**src/rtl/tomasulo_pkg.sv**
```systemverilog
// Shared definitions for the Tomasulo front end: opcodes, instruction field
// positions, fetch/issue FSM states and the opcode-to-RS-group decode.
package tomasulo_pkg;

    localparam logic [3:0] OP_ADD = 4'd0;
    localparam logic [3:0] OP_SUB = 4'd1;
    localparam logic [3:0] OP_MUL = 4'd2;
    localparam logic [3:0] OP_DIV = 4'd3;

    localparam int OPC_MSB = 15;
    localparam int OPC_LSB = 12;
    localparam int RD_MSB  = 11;
    localparam int RD_LSB  = 8;
    localparam int RS1_MSB = 7;
    localparam int RS1_LSB = 4;
    localparam int RS2_MSB = 3;
    localparam int RS2_LSB = 0;

    typedef enum logic [1:0] {
        ST_IDLE  = 2'd0,
        ST_RUN   = 2'd1,
        ST_DRAIN = 2'd2,
        ST_DONE  = 2'd3
    } state_e;

    typedef enum logic [1:0] {
        CLS_ADD = 2'd0,
        CLS_MUL = 2'd1,
        CLS_ILL = 2'd2
    } op_class_e;

    function automatic op_class_e op_class(input logic [3:0] opc);
        case (opc)
            OP_ADD, OP_SUB: op_class = CLS_ADD;
            OP_MUL, OP_DIV: op_class = CLS_MUL;
            default:        op_class = CLS_ILL;
        endcase
    endfunction

endpackage

```
**src/rtl/iq_fifo.sv**
```systemverilog
// In-order instruction queue: register-array FIFO with a combinational head
// so the issue logic can decode the oldest entry in the same cycle.
module iq_fifo #(
    parameter int DEPTH = 4,
    parameter int WIDTH = 16
) (
    input  logic                     clk,
    input  logic                     rst_n,
    input  logic                     push,
    input  logic [WIDTH-1:0]         push_data,
    input  logic                     pop,
    output logic [WIDTH-1:0]         head,
    output logic [$clog2(DEPTH):0]   count,
    output logic                     empty
);

    localparam int AW = $clog2(DEPTH);
    localparam int CW = AW + 1;

    logic [AW-1:0]    wr_ptr_q;
    logic [AW-1:0]    rd_ptr_q;
    logic [CW-1:0]    count_q;
    logic [WIDTH-1:0] mem_q [DEPTH];
    logic             full;
    logic             do_push;
    logic             do_pop;

    assign empty   = (count_q == '0);
    assign full    = (count_q == CW'(DEPTH));
    assign do_pop  = pop & ~empty;
    assign do_push = push & (~full | do_pop);
    assign head    = mem_q[rd_ptr_q];
    assign count   = count_q;

    // Power-of-two depth lets the pointers wrap by plain overflow.
    always_ff @(posedge clk or negedge rst_n) begin
        if (!rst_n) begin
            wr_ptr_q <= '0;
            rd_ptr_q <= '0;
            count_q  <= '0;
        end else begin
            if (do_push) wr_ptr_q <= wr_ptr_q + AW'(1);
            if (do_pop)  rd_ptr_q <= rd_ptr_q + AW'(1);
            case ({do_push, do_pop})
                2'b10:   count_q <= count_q + CW'(1);
                2'b01:   count_q <= count_q - CW'(1);
                default: count_q <= count_q;
            endcase
        end
    end

    always_ff @(posedge clk) begin
        if (do_push) mem_q[wr_ptr_q] <= push_data;
    end

endmodule

```
**src/rtl/fetch_issue_ctrl.sv**
```systemverilog
// Fetch/issue sequencer: streams PROG_LEN words from a registered-read instruction
// memory through a small queue and issues them in order to the adder/multiplier RS.
module fetch_issue_ctrl
    import tomasulo_pkg::*;
#(
    parameter int PC_W     = 5,
    parameter int INSTR_W  = 16,
    parameter int IQ_DEPTH = 4,
    parameter int PROG_LEN = 6
) (
    input  logic               clock1,
    input  logic               rst_n,
    input  logic               start,
    output logic [PC_W-1:0]    pc,
    input  logic [INSTR_W-1:0] imem_rdata,
    output logic [INSTR_W-1:0] iss_instr,
    output logic               iss_add_valid,
    input  logic               iss_add_ready,
    output logic               iss_mul_valid,
    input  logic               iss_mul_ready,
    output logic [PC_W:0]      issue_cnt,
    output logic               busy,
    output logic               done,
    output logic               err
);

    localparam int              CNT_W    = $clog2(IQ_DEPTH) + 1;
    localparam logic [PC_W:0]   PROG_END = (PC_W + 1)'(PROG_LEN);
    localparam logic [CNT_W:0]  DEPTH_V  = (CNT_W + 1)'(IQ_DEPTH);

    state_e             state_q, state_d;
    logic [PC_W:0]      pc_q, pc_d;
    logic               pend_q, pend_d;
    logic [PC_W:0]      issue_cnt_q, issue_cnt_d;
    logic               err_q, err_d;
    logic [INSTR_W-1:0] last_instr_q;

    logic [INSTR_W-1:0] fifo_head;
    logic [CNT_W-1:0]   fifo_count;
    logic               fifo_empty;
    logic               fifo_pop;
    op_class_e          head_cls;
    logic               drop_illegal;
    logic               issue_fire;
    logic               fetch_req;
    logic [CNT_W:0]     occupancy;

    iq_fifo #(
        .DEPTH (IQ_DEPTH),
        .WIDTH (INSTR_W)
    ) u_iq (
        .clk       (clock1),
        .rst_n     (rst_n),
        .push      (pend_q),
        .push_data (imem_rdata),
        .pop       (fifo_pop),
        .head      (fifo_head),
        .count     (fifo_count),
        .empty     (fifo_empty)
    );

    assign head_cls      = op_class(fifo_head[OPC_MSB:OPC_LSB]);
    assign iss_add_valid = ~fifo_empty & (head_cls == CLS_ADD);
    assign iss_mul_valid = ~fifo_empty & (head_cls == CLS_MUL);
    assign drop_illegal  = ~fifo_empty & (head_cls == CLS_ILL);
    assign issue_fire    = (iss_add_valid & iss_add_ready) | (iss_mul_valid & iss_mul_ready);
    assign fifo_pop      = issue_fire | drop_illegal;

    // In-flight word counts against capacity; a pop in the same cycle earns no credit.
    assign occupancy = (CNT_W + 1)'(fifo_count) + (CNT_W + 1)'(pend_q);
    assign fetch_req = (state_q == ST_RUN) && (pc_q < PROG_END) && (occupancy < DEPTH_V);

    always_comb begin
        state_d     = state_q;
        pc_d        = pc_q;
        pend_d      = fetch_req;
        issue_cnt_d = issue_cnt_q + (PC_W + 1)'(issue_fire);
        err_d       = err_q | drop_illegal;
        case (state_q)
            ST_IDLE, ST_DONE: begin
                if (start) begin
                    state_d     = ST_RUN;
                    pc_d        = '0;
                    issue_cnt_d = '0;
                    err_d       = 1'b0;
                end
            end
            ST_RUN: begin
                if (pc_q == PROG_END) state_d = ST_DRAIN;
                else if (fetch_req)   pc_d    = pc_q + (PC_W + 1)'(1);
            end
            ST_DRAIN: begin
                if (!pend_q && (fifo_empty || (fifo_count == CNT_W'(1) && fifo_pop)))
                    state_d = ST_DONE;
            end
            default: state_d = ST_IDLE;
        endcase
    end

    always_ff @(posedge clock1 or negedge rst_n) begin
        if (!rst_n) begin
            state_q      <= ST_IDLE;
            pc_q         <= '0;
            pend_q       <= 1'b0;
            issue_cnt_q  <= '0;
            err_q        <= 1'b0;
            last_instr_q <= '0;
        end else begin
            state_q     <= state_d;
            pc_q        <= pc_d;
            pend_q      <= pend_d;
            issue_cnt_q <= issue_cnt_d;
            err_q       <= err_d;
            if (!fifo_empty) last_instr_q <= fifo_head;
        end
    end

    // An empty queue keeps presenting the most recent head.
    assign iss_instr = fifo_empty ? last_instr_q : fifo_head;
    assign pc        = pc_q[PC_W-1:0];
    assign issue_cnt = issue_cnt_q;
    assign busy      = (state_q == ST_RUN) || (state_q == ST_DRAIN);
    assign done      = (state_q == ST_DONE);
    assign err       = err_q;

endmodule
```
**config.mk**
```make
export PLATFORM = asap7
export DESIGN_NAME = fetch_issue_ctrl
export DESIGN_NICKNAME = d
export VERILOG_FILES = /design/src/rtl/tomasulo_pkg.sv /design/src/rtl/iq_fifo.sv /design/src/rtl/fetch_issue_ctrl.sv
export SDC_FILE = /design/constraint.sdc
export NUM_CORES = 1
export LEC_CHECK = 0
export BUFFER_PORTS_ARGS = -buffer_cell BUFx2_ASAP7_75t_R
export CORE_MARGIN = 1.5
export CORE_UTILIZATION = 35
export CORNER = WC
export DETAILED_ROUTE_END_ITERATION = 10
export GPL_TIMING_DRIVEN = 0
export PLACE_DENSITY = 0.53
export SLEW_MARGIN = 15
export SYNTH_ARGS = -nofsm -noshare
export SYNTH_HDL_FRONTEND = slang
export SYNTH_SLANG_ARGS = --single-unit
```
**constraint.sdc**
```tcl
# times in ps, capacitances in fF
create_clock -name clock1 -period 560 [get_ports clock1]
set_input_delay 112 -clock clock1 [delete_from_list [all_inputs] [get_ports clock1]]
set_output_delay 112 -clock clock1 [all_outputs]
set_load 2 [all_outputs]
```
==> Word level (Yosys, flattened, before mapping) <==
Memories as Yosys holds them, arrays and structs flattened.
Index checks and enable logic that the tools add are counted.
W data, S select, Z words.
{ "classes": {"eq_ne": 18, "bitwise": 13, "n_lt_le_gt_ge": 2, "n_mux": 17, "n_addsub": 7, "n_reduce_logical": 18} }
{ "ops": {"columns": ["op", "n"], "rows": [
  ["$mux W6", 5],
  ["$mux W16", 1],
  ["$pmux W6 S2", 1],
  ["$eq A2 B2 Y1 const B", 4],
  ["$eq A4 B2 Y1 const B", 2],
  ["$ne A2 B2 Y1 const B", 4],
  ["$and A1 B1 Y1", 7],
  ["$add A6 B1 Y6", 1],
  ["$add A6 B1 Y6 const B", 1],
  ["$eq A2 B1 Y1 const B", 3],
  ["$eq A6 B3 Y1 const B", 1],
  ["$lt A6 B3 Y1 const B", 1],
  ["$mux W2", 3],
  ["$pmux W2 S3", 1],
  ["$pmux W3 S2", 1],
  ["$reduce_or A2 Y1", 3],
  ["$add A2 B1 Y2 const B", 2],
  ["$add A3 B1 Y4", 1],
  ["$eq A4 B1 Y1 const B", 1],
  ["$logic_and A1 B1 Y1", 4],
  ["$logic_not A2 Y1", 2],
  ["$logic_not A4 Y1", 1],
  ["$lt A4 B3 Y1 const B", 1],
  ["$mux W1", 4],
  ["other kinds (14)", 20]
]} }
{ "word_totals": {"in_bits": 21, "output_inout_bits": 32, "memories": 1, "ramBits": 64, "word_cells": 85, "register_bits": 39} }
{ "mem_list": {"columns": ["name", "words", "word_bits", "rd", "rd_ports_with_merged_regs", "write_ports", "line_no", "source"], "rows": [
  ["u_iq.mem_q", 4, 16, 1, 0, 1, "iq_fifo.sv:23", "logic [WIDTH-1:0] mem_q [DEPTH];"]
]} }

==> Longest topological paths before layout <==
Gate-level depths: netlist of run 1.
An unclocked memory read counts as a cell.
{ "logic_depth": {"depth_word": 14, "ltp_mapped": 9, "mapped_depth_nobuf": 6} }

==> By module <==
From an unflattened synthesis of run 1, not the netlist that was laid out.
{ "unflattened": {"hier_cells": 530, "hier_area_um2": 71.734} }
{ "by_module_without_submodules": {"columns": ["module", "n_inst", "cells_per_inst", "area_per_inst_um2", "seq_area_each_um2"], "rows": [
  ["iq_fifo", 1, 381, 49.193, 21.316],
  ["fetch_issue_ctrl", 1, 149, 22.541, 12.131]
]} }

==> Least setup slack after synthesis of run 1 <==
OpenSTA, ideal clock, no wires.
{ "synth_path": {"path_type": "flip-flop to flip-flop", "from": "reg u_iq.rd_ptr_q[0]", "to": "mem u_iq.mem_q[0][0]", "arrival_ps": 472.3, "path_stages_with_launch": 9, "setup_time_ps": 28.2, "path_buffers": 3, "setup_slack_ps": 59.5, "synth_period_minus_slack_ps": 500.5, "required_ps": 531.8, "cell_sequence": "DFFASRHQNx1 > BUFx12f > BUFx12f > OA211x2 > OR5x1 > OA31x2 > NAND2x2 > BUFx6f > OA21x2"} }
{ "synth_between": {"elab_chain_cells": 14, "word_cells_on_any_way": 23, "classes_between": "5 x eq/ne; 3 x mux; 10 x bitwise; 4 x reduce/logical; 1 x memory"} }
{ "synth_lines": {"columns": ["item", "line_no", "source"], "rows": [
  ["start: declaration", "iq_fifo.sv:21", "logic [AW-1:0] rd_ptr_q;"],
  ["start signal: assignment", "iq_fifo.sv:43", "if (do_pop) rd_ptr_q <= rd_ptr_q + AW'(1);"],
  ["$mem_v2 Z4 W16 (*)", null, null],
  ["$eq A4 B2 Y1, or another cell as far along", "tomasulo_pkg.sv:33", "case (opc)"],
  ["$reduce_or A2 Y1", "tomasulo_pkg.sv:33", null],
  ["$pmux W2 S2 (*)", "tomasulo_pkg.sv:33", null],
  ["$eq A2 B1 Y1 or $logic_not A2 Y1 (tied branches)", "fetch_issue_ctrl.sv:64, fetch_issue_ctrl.sv:63", null],
  ["$and A1 B1 Y1 (on tied branches)", "fetch_issue_ctrl.sv:64, fetch_issue_ctrl.sv:63", null],
  ["$and A1 B1 Y1", "fetch_issue_ctrl.sv:66", "assign issue_fire = (iss_add_valid & iss_add_ready) | (iss_mul_valid & iss_mul_ready);"],
  ["$or A1 B1 Y1", "fetch_issue_ctrl.sv:66", null],
  ["$or A1 B1 Y1 (*)", "fetch_issue_ctrl.sv:67", "assign fifo_pop = issue_fire | drop_illegal;"],
  ["$and A1 B1 Y1 (*)", "iq_fifo.sv:30", "assign do_pop = pop & ~empty;"],
  ["$or A1 B1 Y1 (*)", "iq_fifo.sv:31", "assign do_push = push & (~full | do_pop);"],
  ["$and A1 B1 Y1 (*)", "iq_fifo.sv:31", null],
  ["$mux W1 (*)", "iq_fifo.sv:53", "if (do_push) mem_q[wr_ptr_q] <= push_data;"],
  ["$mux W1 (implied by the code) (*)", "iq_fifo.sv:53", null],
  ["end: declaration", "iq_fifo.sv:23", null]
]} }
Mark *: on every way between the ends. The rest lies on a longest branch, timed or not.

==> Worst setup path after layout of run 1 <==
{ "layout_path": {"from": "reg u_iq.rd_ptr_q[0]", "to": "out iss_instr[4]"} }
{ "layout_between": {"elab_chain_cells": 2} }
{ "layout_lines": {"columns": ["item", "line_no", "source"], "rows": [
  ["$mem_v2 Z4 W16", null, null],
  ["$mux W16", null, null],
  ["end: declaration", "fetch_issue_ctrl.sv:16", "output logic [INSTR_W-1:0] iss_instr,"]
]} }
No other way between the ends.

==> impl_results.md, run 1 <==
- # port buffers: 52
- Rows: 53
- GR Overflow Total: 0
- Number of detailed-route iterations in the first pass: 3
- Vias in the first global route: 4883
- Largest net degree at the start of global routing: 18
- Ys Warns: 1
- I/O pins: 53
- H-tree depth: 3
- M4 WL post-DR: 137 um
- Worst-margin pin slew: 137 ps
- Initial Utilization: 35.8%
- PwrDens: 12700 nW/um^2
- Part of the cycle the worst path needs: 108%
- Worst relative slew slack: 57.2%
- First-pass GRT wire length: 2570 um
- CP Capture Type: primary output
- DP Wirelength: 1220 um
- Antenna Violating Nets Remaining: 0
- DR WL M3: 860 um
- Worst-Skew Late Latency: 100 ps
- Die Area: 309 um^2
- Via count: 5498
- Routability Congestion: 0.541
- CORE AREA: 208 um^2
- GRT Total Usage: 6.67%
- Synthesized flop and latch total: 103
- Synth-to-layout area growth: 22.8%
- Status: finished, violations left
- Avg Inst Size Synth: 0.132 um^2
- Critical Path AT: 494 ps
- Crit-path max FO: 7
- Non-Filler Instances: 819
- CTS tree: done
- Wire per inst: 2.22 um
- Tmin final: 606 ps
- Synthesized instance count: 566
- Required time of the critical path: 448 ps
- Die span in x: 17.6 um
- Leak Pwr: 1050 nW
- Setup TNS: -1099 ps
- Mapped cell area: 74.4 um^2
- Maximum vdd ir drop: 3110 uV
- Setup Viol. Count Final: 49
- Longest Clk Path Bufs: 2
- DR DRC count: 0
- Failing checks: setup timing
- Max Clock Freq: 1650 MHz
- Register area share after synthesis: 44.9%
- Final worst slack: -45.9 ps
- Chip height: 17.6 um
- Detailed router's first-iteration violation count: 133
- Critical path type: flip-flop to primary output
- Fill cells: 1119
- Layout net count: 729
- Ant diodes: 0
- Worst min path class: input pin to asynchronous set/reset pin
- Via density: 6.71
- RSZ-0062 raised after global routing: true
- Clk root buf: BUFx4
- Fin Clk Skew: 8.33 ps
- Max cap viols: 0
- Clk pin slew, worst setup/hold paths: 42 ps
- Clk sinks: 103
- Routed Wire Length: 1820 um
- Inst Count DP: 764
- Worst setup SP type: flip-flop
- Inserted Clock Buffers: 9
- Share of cells above drive strength 1: 39.8%
- Final Hold Viols: 0
- Slew Viols, Final: 0
- M2 wire length: 774 um
- Distinct cell type count after synthesis: 34
- Yosys top cell area share: 25.1%
- Largest cells by area after synthesis: DFFHQNx1 (25%), DFFASRHQNx1 (20%), AND3x1 (8.3%), INVx1 (5.9%), OA211x2 (5.2%)
- Post-synth top area cell: DFFHQNx1
Yosys cell counts, drive strengths merged:
master and n:
INV 103, AND3 72, AO21 69, DFFHQN 64
BUF 40, DFFASRHQN 39, NAND2 38, OA211 33
OA21 27, OR3 21, AND2 12, NOR2 7
XNOR2 7, OAI21 5, AOI21 4, OR4 4
AO211 3, AOI211 3, OA31 3, OR2 3
AND5 2, OR5 2, AND4 1, AO22 1
NOR3 1, OA33 1, TIEHI 1
placed cells by master (no fill, tap or decap), types with 3 or more instances in the layout:
cell type,Yosys,layout
BUFx6f,11,27
BUFx2,24,82
OR2x2,3,3
AND2x2,12,10
OR4x1,4,4
AO211x2,3,3
OAI21x1,5,5
OA31x2,3,5
BUFx4,0,9
AO21x1,32,32
OA21x2,27,27
OA211x2,33,33
NAND2x1,34,33
XNOR2x2,7,7
TIEHIx1,1,39
INVx1,101,101
DFFHQNx1,64,64
BUFx12f,2,7
NOR2x1,7,7
AOI21x1,4,4
AO21x2,37,37
OR3x1,21,21
AND3x1,71,70
BUFx3,3,14
NAND2x2,4,5
DFFASRHQNx1,39,39
AOI211x1,3,3
final cells by class:
type                    count  area (um^2)  share of cell area [%]
plain buffers              39         4.96                    5.42
clock buffers              15         1.95                    2.14
clock inverters             1       0.0729                  0.0798
inverters                 103         4.58                    5.01
multi-input cells         321         33.0                    36.1
flip-flops and latches    103         33.4                    36.6
well taps                 106         3.09                    3.38
tie cells                  39         1.71                    1.87
repair buffers             92         8.59                    9.40
path summary, 6_finish.rpt:
kind                             startpoint               end  slack [ps]  cells after the start
min in group clock1           imem_rdata[6]  u_iq.mem_q[3][6]          52                      2
setup / recovery           u_iq.rd_ptr_q[0]      iss_instr[4]         -46                      8
max in group asynchronous             rst_n   last_instr_q[5]         437                      3
setup reg to reg           u_iq.rd_ptr_q[0]  u_iq.mem_q[3][2]         -26                     10
hold reg to reg                     pc_q[5]           pc_q[5]          88                      1
hold / removal                        rst_n           pc_q[4]          30                      2
logic make-up (layout without fill, tap and decap cells):
kind of cell    Yosys count  count (layout)  share of synthesized area (%)
simple gates            163             163                           19.8
other cells               1              39                         0.0588
xor+xnor                  7               7                           1.51
buf+inv                 143             250                           11.7
compound gates          149             151                           22.0
flops                   103             103                           44.9
report_power, final:
part / total [mW] / switching [mW] / internal, mW
Combinational: 0.703 / 0.326 / 0.376
Clock: 0.107 / 0.0554 / 0.0518
Sequential: 0.349 / 0.0418 / 0.306
critical path, cell delays in order, from the launching register on:
cell and delay, ps:
DFFASRHQNx1 94, BUFx12 43, BUFx6f 36, BUFx12f 31, NAND2x1 12, OA211x2 53, OR3x1 54, OA21x2 35
BUFx2 35
routing by layer:
layer / global-route usage, % / share of wire, % / up-vias
M7: 0 / 0 / -
M6: 0 / 0 / 0
M1: - / - / 2119
M3: 13.3 / 47 / 255
M4: 1.74 / 7.5 / 46
M2: 15.7 / 43 / 3078
M5: 1.83 / 2.6 / 0
metrics by stage:
stage               total power, mW  hold WS (ps)  instance area [um^2]  util (%)  setup WS [ps]
detailed placement            0.963          89.3                  83.4      40.1           12.3
finish                         1.16          29.9                  91.4      44.0          -45.9
floorplan                     0.839          81.3                  76.1         -           59.5
CTS                            1.09          3.80                  86.6      41.7          -57.4
global route                   1.20          22.3                  91.4      44.0          -68.1
global placement              0.958          85.8                  83.0      39.9           16.0
what timing repair did:
action                     4_1_cts  5_1_grt
setup buffers                    7       20
gates cloned                     0       12
resized for setup               28       53
setup endpoints to repair       17       80
pin swaps                        7       28
hold buffers                     0        1
hold endpoints to repair         0        3
registers in the layout, summed over array words and instances (netlist names):
signal and flops:
last_instr_q 16, err 1, pc_q 6, u_iq.wr_ptr_q 2, issue_cnt 6, u_iq.mem_q 64, pend_q 1, u_iq.rd_ptr_q 2
state_q 2, u_iq.count 3
No activity file was read; power rests on OpenSTA's default activity.
==> inputs of run 2 (changes only) <==
==> constraint.sdc (replaced) <==
# times in ps, capacitances in fF
create_clock -name clock1 -period 560 [get_ports clock1]
set_input_delay 56 -clock clock1 [delete_from_list [all_inputs] [get_ports clock1]]
set_output_delay 56 -clock clock1 [all_outputs]
set_load 2 [all_outputs]
==> run 2 against run 1 <==
  * The run now ends clean
  * Critical path depth unchanged
  * Maximum frequency grew 10%
  * Power decreased by 5.2%
  * Core utilization is 1.6 points lower
  * Sequential cell count did not move
  * Sequential share of layout area rose by 1.4 points
  * Design area decreased by 3.7%
  * Die area stayed put
  * Highest routed layer unchanged
  * Via count down 4.3%
  * Global-route usage hardly changed
==> impl_results.md, run 2 (synthesized netlist as in run 1, its figures left out) <==
- Status: complete, no violations
- Final worst slack: 11.5 ps
- Max reg flops: 64
- Inst Count DP: 764
- # port buffers: 52
- GRT Total Usage: 6.66%
- P_sw: 0.404 mW
- DR DRC count: 0
- Largest registers: u_iq.mem_q (64), last_instr_q (16)
- Layout net count: 706
- Max cap viols: 0
- Chip height: 17.6 um
- Part of the power in registers: 31.7%
- CP Buf/Inv Count: 4
- Clk root buf: BUFx4
- CP Capture Type: primary output
- Non-Filler Instances: 796
- Antenna Violating Nets Remaining: 0
- Internal power: 0.694 mW
- Worst-margin pin slew: 137 ps
- CTS tree: done
- Reg with most FFs: u_iq.mem_q
- Max Clock Freq: 1820 MHz
- Crit-path cells: BUFx12 > BUFx6f > BUFx12f > NAND2x1 > OA211x2 > OR3x1 > OA21x2 > BUFx2
- Worst setup SP type: flip-flop
- Final Hold Viols: 0
- Setup TNS: 0 ps
- Crit path launch: u_iq.rd_ptr_q[0]
- Tmin final: 549 ps
- Clk pin slew, worst setup/hold paths: 45 ps
- DP Wirelength: 1220 um
- Worst hold slack: 8.56 ps
- Slew Viols, Final: 0
- Die Area: 309 um^2
- Longest Clk Path Bufs: 2
- Clock network power share: 9.8%
- Inserted Clock Buffers: 9
- Ant diodes: 0
- I/O pins: 53
- Required time of the critical path: 504 ps
- Fill cells: 1103
- Net Sw Frac: 36.8%
- Most frequent cells in the layout: INVx1 (101), BUFx2 (78), AND3x1 (70), DFFHQNx1 (64)
- Worst min path class: input pin to flip-flop
- Critical Path AT: 493 ps
- CORE AREA: 208 um^2
- Via count: 5259
- Synth-to-layout area growth: 18.2%
- Part of the cycle the worst path needs: 97.9%
- Vias in the first global route: 4867
- Routed Wire Length: 1690 um
- Share of cells above drive strength 1: 37.7%
- Number of detailed-route iterations in the first pass: 4
- Detailed router's first-iteration violation count: 127
- Worst min-delay path startpoint: imem_rdata[4]
- Maximum vdd ir drop: 3090 uV
- First-pass GRT wire length: 2560 um
- Routability Congestion: 0.541
- Logic gate share of total power: 58.6%
- H-tree depth: 3
- Leak Pwr: 973 nW
- RSZ-0062 raised after global routing: true
- Max stage delay on crit path: 94 ps
- CP top delay family: buffers and inverters
- Setup Viol. Count Final: 0
- Setup Slack @ Placement: 12.3 ps
- Clk sinks: 103
- R2R setup slack: 19 ps
- Largest net degree at the start of global routing: 18
- GR Overflow Total: 0
- Wire per inst: 2.13 um
- Final core area utilization: 42.3%
- PwrDens: 12500 nW/um^2
- Commonest non-fill, non-tap cell in the layout: INVx1
- Initial Utilization: 35.8%
- Fin Clk Skew: 7.43 ps
- Rows: 53
- Crit-path max FO: 7
- Critical path type: flip-flop to primary output
- Die span in x: 17.6 um
- Worst relative slew slack: 57.1%
- R2R Path Start: u_iq.rd_ptr_q[0]
- Slowest stage cell, crit path: DFFASRHQNx1
- Via density: 6.61
- Worst-Skew Late Latency: 99 ps
## run 2: cell type report
cell class,instances,area (um^2),share of cell area [%]
Inverter,103,4.55,5.17
Clock buffer,15,1.95,2.22
Sequential cell,103,33.4,38.0
Timing Repair Buffer,71,5.93,6.74
Buffer,39,4.96,5.63
Multi-Input combinational cell,319,32.3,36.7
Tap cell,106,3.09,3.51
Clock inverter,1,0.0729,0.0828
Tie cell,39,1.71,1.94
## run 2: what timing repair did
item | 4_1_cts | 5_1_grt
endpoints found under the setup margin | 15 | 73
cloned | 0 | 3
setup buffers | 3 | 6
hold buffers | 4 | 1
pin swaps | 2 | 8
endpoints found under the hold margin | 10 | 11
gates resized for setup | 13 | 25
## run 2: metal layers
metal	routed length [um]	up-vias	GRT usage (%)
M2	732	2936	15.7
M3	804	214	13.3
M4	108	42	1.74
M6	0	0	0
M1	-	2067	-
M5	47	0	1.83
M7	0	-	0
## run 2: power groups by stage
stage	Combinational [mW]	Clock [mW]	Sequential [mW]
2_1_floorplan	0.489	0	0.350
3_3_place_gp	0.603	0	0.356
3_5_place_dp	0.607	0	0.356
4_1_cts	0.618	0.109	0.348
5_1_grt	0.676	0.113	0.353
6_report	0.643	0.107	0.348
## run 2: per-stage QoR
step / cell area (um^2) / power, mW
floorplan: 76.1 / 0.839
global placement: 83.0 / 0.958
detailed placement: 83.4 / 0.963
CTS: 86.2 / 1.08
global route: 88.0 / 1.14
finish: 88.0 / 1.10
## run 2: worst paths after layout
check | depth (start not counted) | end
max | 8 | iss_instr[3]
min | 3 | u_iq.mem_q[2][4]
max reg2reg | 9 | issue_cnt[4]
min reg2reg | 1 | pc_q[5]
max in group asynchronous | 4 | last_instr_q[5]
min in group asynchronous | 4 | pc_q[1]
## run 2: tightest hold or removal path, delay by kind of cell
| kind | cells | cell delay (ps) |
|---|---|---|
| and+or+nand+nor | 1 | 24 |
| AOI/OAI and AO/OA | 1 | 26 |
| buffers and inverters | 1 | 28 |
==> inputs of run 3 (changes only) <==
--- a/config.mk
+++ b/config.mk
@@ -15,4 +15,6 @@
 export SLEW_MARGIN = 15
 export SYNTH_ARGS = -nofsm -noshare
 export SYNTH_HDL_FRONTEND = slang
+export SYNTH_HIERARCHICAL = 1
+export SYNTH_MINIMUM_KEEP_SIZE = 0
 export SYNTH_SLANG_ARGS = --single-unit
==> run 3 against run 2 <==
  * The run now ends with setup timing unresolved
  * Sequential share of layout area shrank 0.88 points
  * Wire length decreased by 2.1%
  * Clock skew up 0.29 ps
  * Core utilization is 2.7 points higher
  * Worst hold slack gained 12 ps
  * Largest cell class unchanged
==> impl_results.md, run 3 <==
- DP Area: 81.5 um^2
- DP Wirelength: 1140 um
- CORE AREA: 200 um^2
- Synthesized instance count: 530
- Register area: 33.4 um^2
- Critical Path AT: 697 ps
- Part of the cycle the worst path needs: 111%
- Largest registers: u_iq/mem_q (64), last_instr_q (16)
- Die Area: 300 um^2
- PwrDens: 12900 nW/um^2
- # port buffers: 52
- Crit-path max FO: 6
- Routed Wire Length: 1660 um
- Final worst slack: -62.6 ps
- Final core area utilization: 45.0%
- Vias in the first global route: 4773
- Yosys top cell area share: 26.0%
- Inserted Clock Buffers: 9
- Clk pin slew, worst setup/hold paths: 45 ps
- GRT Total Usage: 6.65%
- Rows: 52
- Leak Pwr: 1010 nW
- Non-Filler Instances: 807
- Layout net count: 719
- Worst setup SP type: flip-flop
- Max cap viols: 0
- RSZ-0062 raised after global routing: true
- Final Hold Viols: 0
- Footprint of the multi-input gates: 32.7 um^2
- Setup Slack @ Placement: -195 ps
- Fill cells: 1039
- Fin Clk Skew: 7.72 ps
- Max reg flops: 64
- CP Capture Type: flip-flop
- Avg Inst Size Synth: 0.135 um^2
- Critical path type: flip-flop to flip-flop
- Finished layout cell area: 90.1 um^2
- Worst min path class: input pin to flip-flop
- Required time of the critical path: 635 ps
- CTS tree: done
- Synthesized flop and latch total: 103
- I/O pins: 53
- DR WL M3: 802 um
- Setup TNS: -3774 ps
- Antenna Violating Nets Remaining: 0
- Routability Congestion: 0.533
- Most frequent cells after synthesis: NAND2x1 (88), OA21x2 (80), DFFHQNx1 (64)
- Most frequent cell after synthesis: NAND2x1
- Mapped cell area: 71.7 um^2
- Setup Viol. Count Final: 82
- Ant diodes: 0
- DR DRC count: 0
- Worst relative slew slack: 71.0%
- Detailed router's first-iteration violation count: 53
- Ys Warns: 33
- H-tree depth: 3
- Commonest non-fill, non-tap cell in the layout: BUFx2
- Via count: 5162
- Largest net degree at the start of global routing: 17
- Wire per inst: 2.05 um
- Initial Utilization: 35.8%
- Longest Clk Path Bufs: 2
- Worst hold slack: 20.1 ps
- Chip height: 17.3 um
- Most frequent cells in the layout: BUFx2 (103), NAND2x1 (88), OA21x2 (80), DFFHQNx1 (64), INVx1 (53)
- Inst Count DP: 725
- Largest cells by area after synthesis: DFFHQNx1 (26%), DFFASRHQNx1 (21%), OA21x2 (11%), NAND2x1 (11%), INVx1 (3.4%)
- Via density: 6.40
- Main synth FF type: DFFHQNx1
- Distinct cell type count after synthesis: 34
- M4 WL post-DR: 117 um
- Die span in x: 17.3 um
- Maximum vdd ir drop: 3250 uV
- Failing checks: setup timing
- Synth-to-layout area growth: 25.6%
- Number of detailed-route iterations in the first pass: 4
- Overall Power: 1.16 mW
- Worst-Skew Late Latency: 99 ps
- Clk sinks: 103
- Register area share after synthesis: 46.6%
- First-pass GRT wire length: 2530 um
- Share of cells above drive strength 1: 44.4%
- Reg with most FFs: u_iq/mem_q
- Post-synth top area cell: DFFHQNx1
- GR Overflow Total: 0
- Worst-margin pin slew: 92.9 ps
- M2 wire length: 709 um
- Clk root buf: BUFx4
- Tmin final: 623 ps
- Max Clock Freq: 1610 MHz
- Slew Viols, Final: 0
- Fraction of registers with async set/reset: 37.9%
- Status: finished, violations left
run 3: worst max-delay path, stage by stage, from the launching register on:
cell,delay [ps]
DFFASRHQNx1,123
BUFx6f,49
BUFx12f,28
OA211x2,47
AO21x2,51
NAND2x1,24
OA21x2,39
AOI21x1,25
BUFx2,37
BUFx3,34
BUFx2,33
XNOR2x2,42
AO32x1,37
BUFx2,28
run 3: what timing repair did:
action                                 CTS  global route
hold buffers                            19             1
gates resized for setup                 36            35
endpoints found under the hold margin   42             1
cloned                                   6             1
pin swaps                               24            15
setup buffers                           27            14
setup endpoints to repair               83            94
run 3: routing by layer:
layer | vias to the layer above | GRT usage [%] | part of all wire (%)
M4 | 35 | 1.87 | 7.1
M1 | 2042 | - | -
M2 | 2838 | 15.9 | 43
M5 | 0 | 1.49 | 1.8
M6 | 0 | 0 | 0
M3 | 247 | 13.2 | 48
M7 | - | 0 | 0
run 3: layout make-up:
| type | count | share of cell area (%) |
|---|---|---|
| sequential | 103 | 37.1 |
| multi-input combinational | 330 | 36.3 |
| inverter | 57 | 2.86 |
| clock buffer | 14 | 1.68 |
| timing repair buffer | 121 | 11.7 |
| buffer | 37 | 4.92 |
| tap | 104 | 3.37 |
| clock inverter | 2 | 0.178 |
| tie | 39 | 1.89 |
run 3: kinds of logic (layout without fill, tap and decap cells):
group | Yosys count | count (layout) | share of synthesized area (%)
xor+xnor | 8 | 8 | 1.81
other cells | 2 | 39 | 0.122
buf+inv | 95 | 231 | 7.85
compound gates | 156 | 156 | 22.8
flops | 103 | 103 | 46.6
simple gates | 166 | 166 | 20.8
run 3: final timing paths:
check | startpoint | to | slack (ps) | depth (start not counted)
max | u_iq/rd_ptr_q[0] | u_iq/count[0] | -63 | 13
max in group asynchronous | rst_n | last_instr_q[8] | 465 | 5
min in group asynchronous | rst_n | issue_cnt[0] | 21 | 4
min | imem_rdata[1] | u_iq/mem_q[2][1] | 20 | 3
min reg2reg | last_instr_q[11] | last_instr_q[11] | 82 | 1
max reg2reg | u_iq/rd_ptr_q[0] | u_iq/count[0] | -63 | 13
run 3: power by group:
group	total, mW	switching [mW]	internal, mW
clock network	0.0931	0.0548	0.0382
registers	0.358	0.0472	0.311
logic	0.711	0.327	0.384
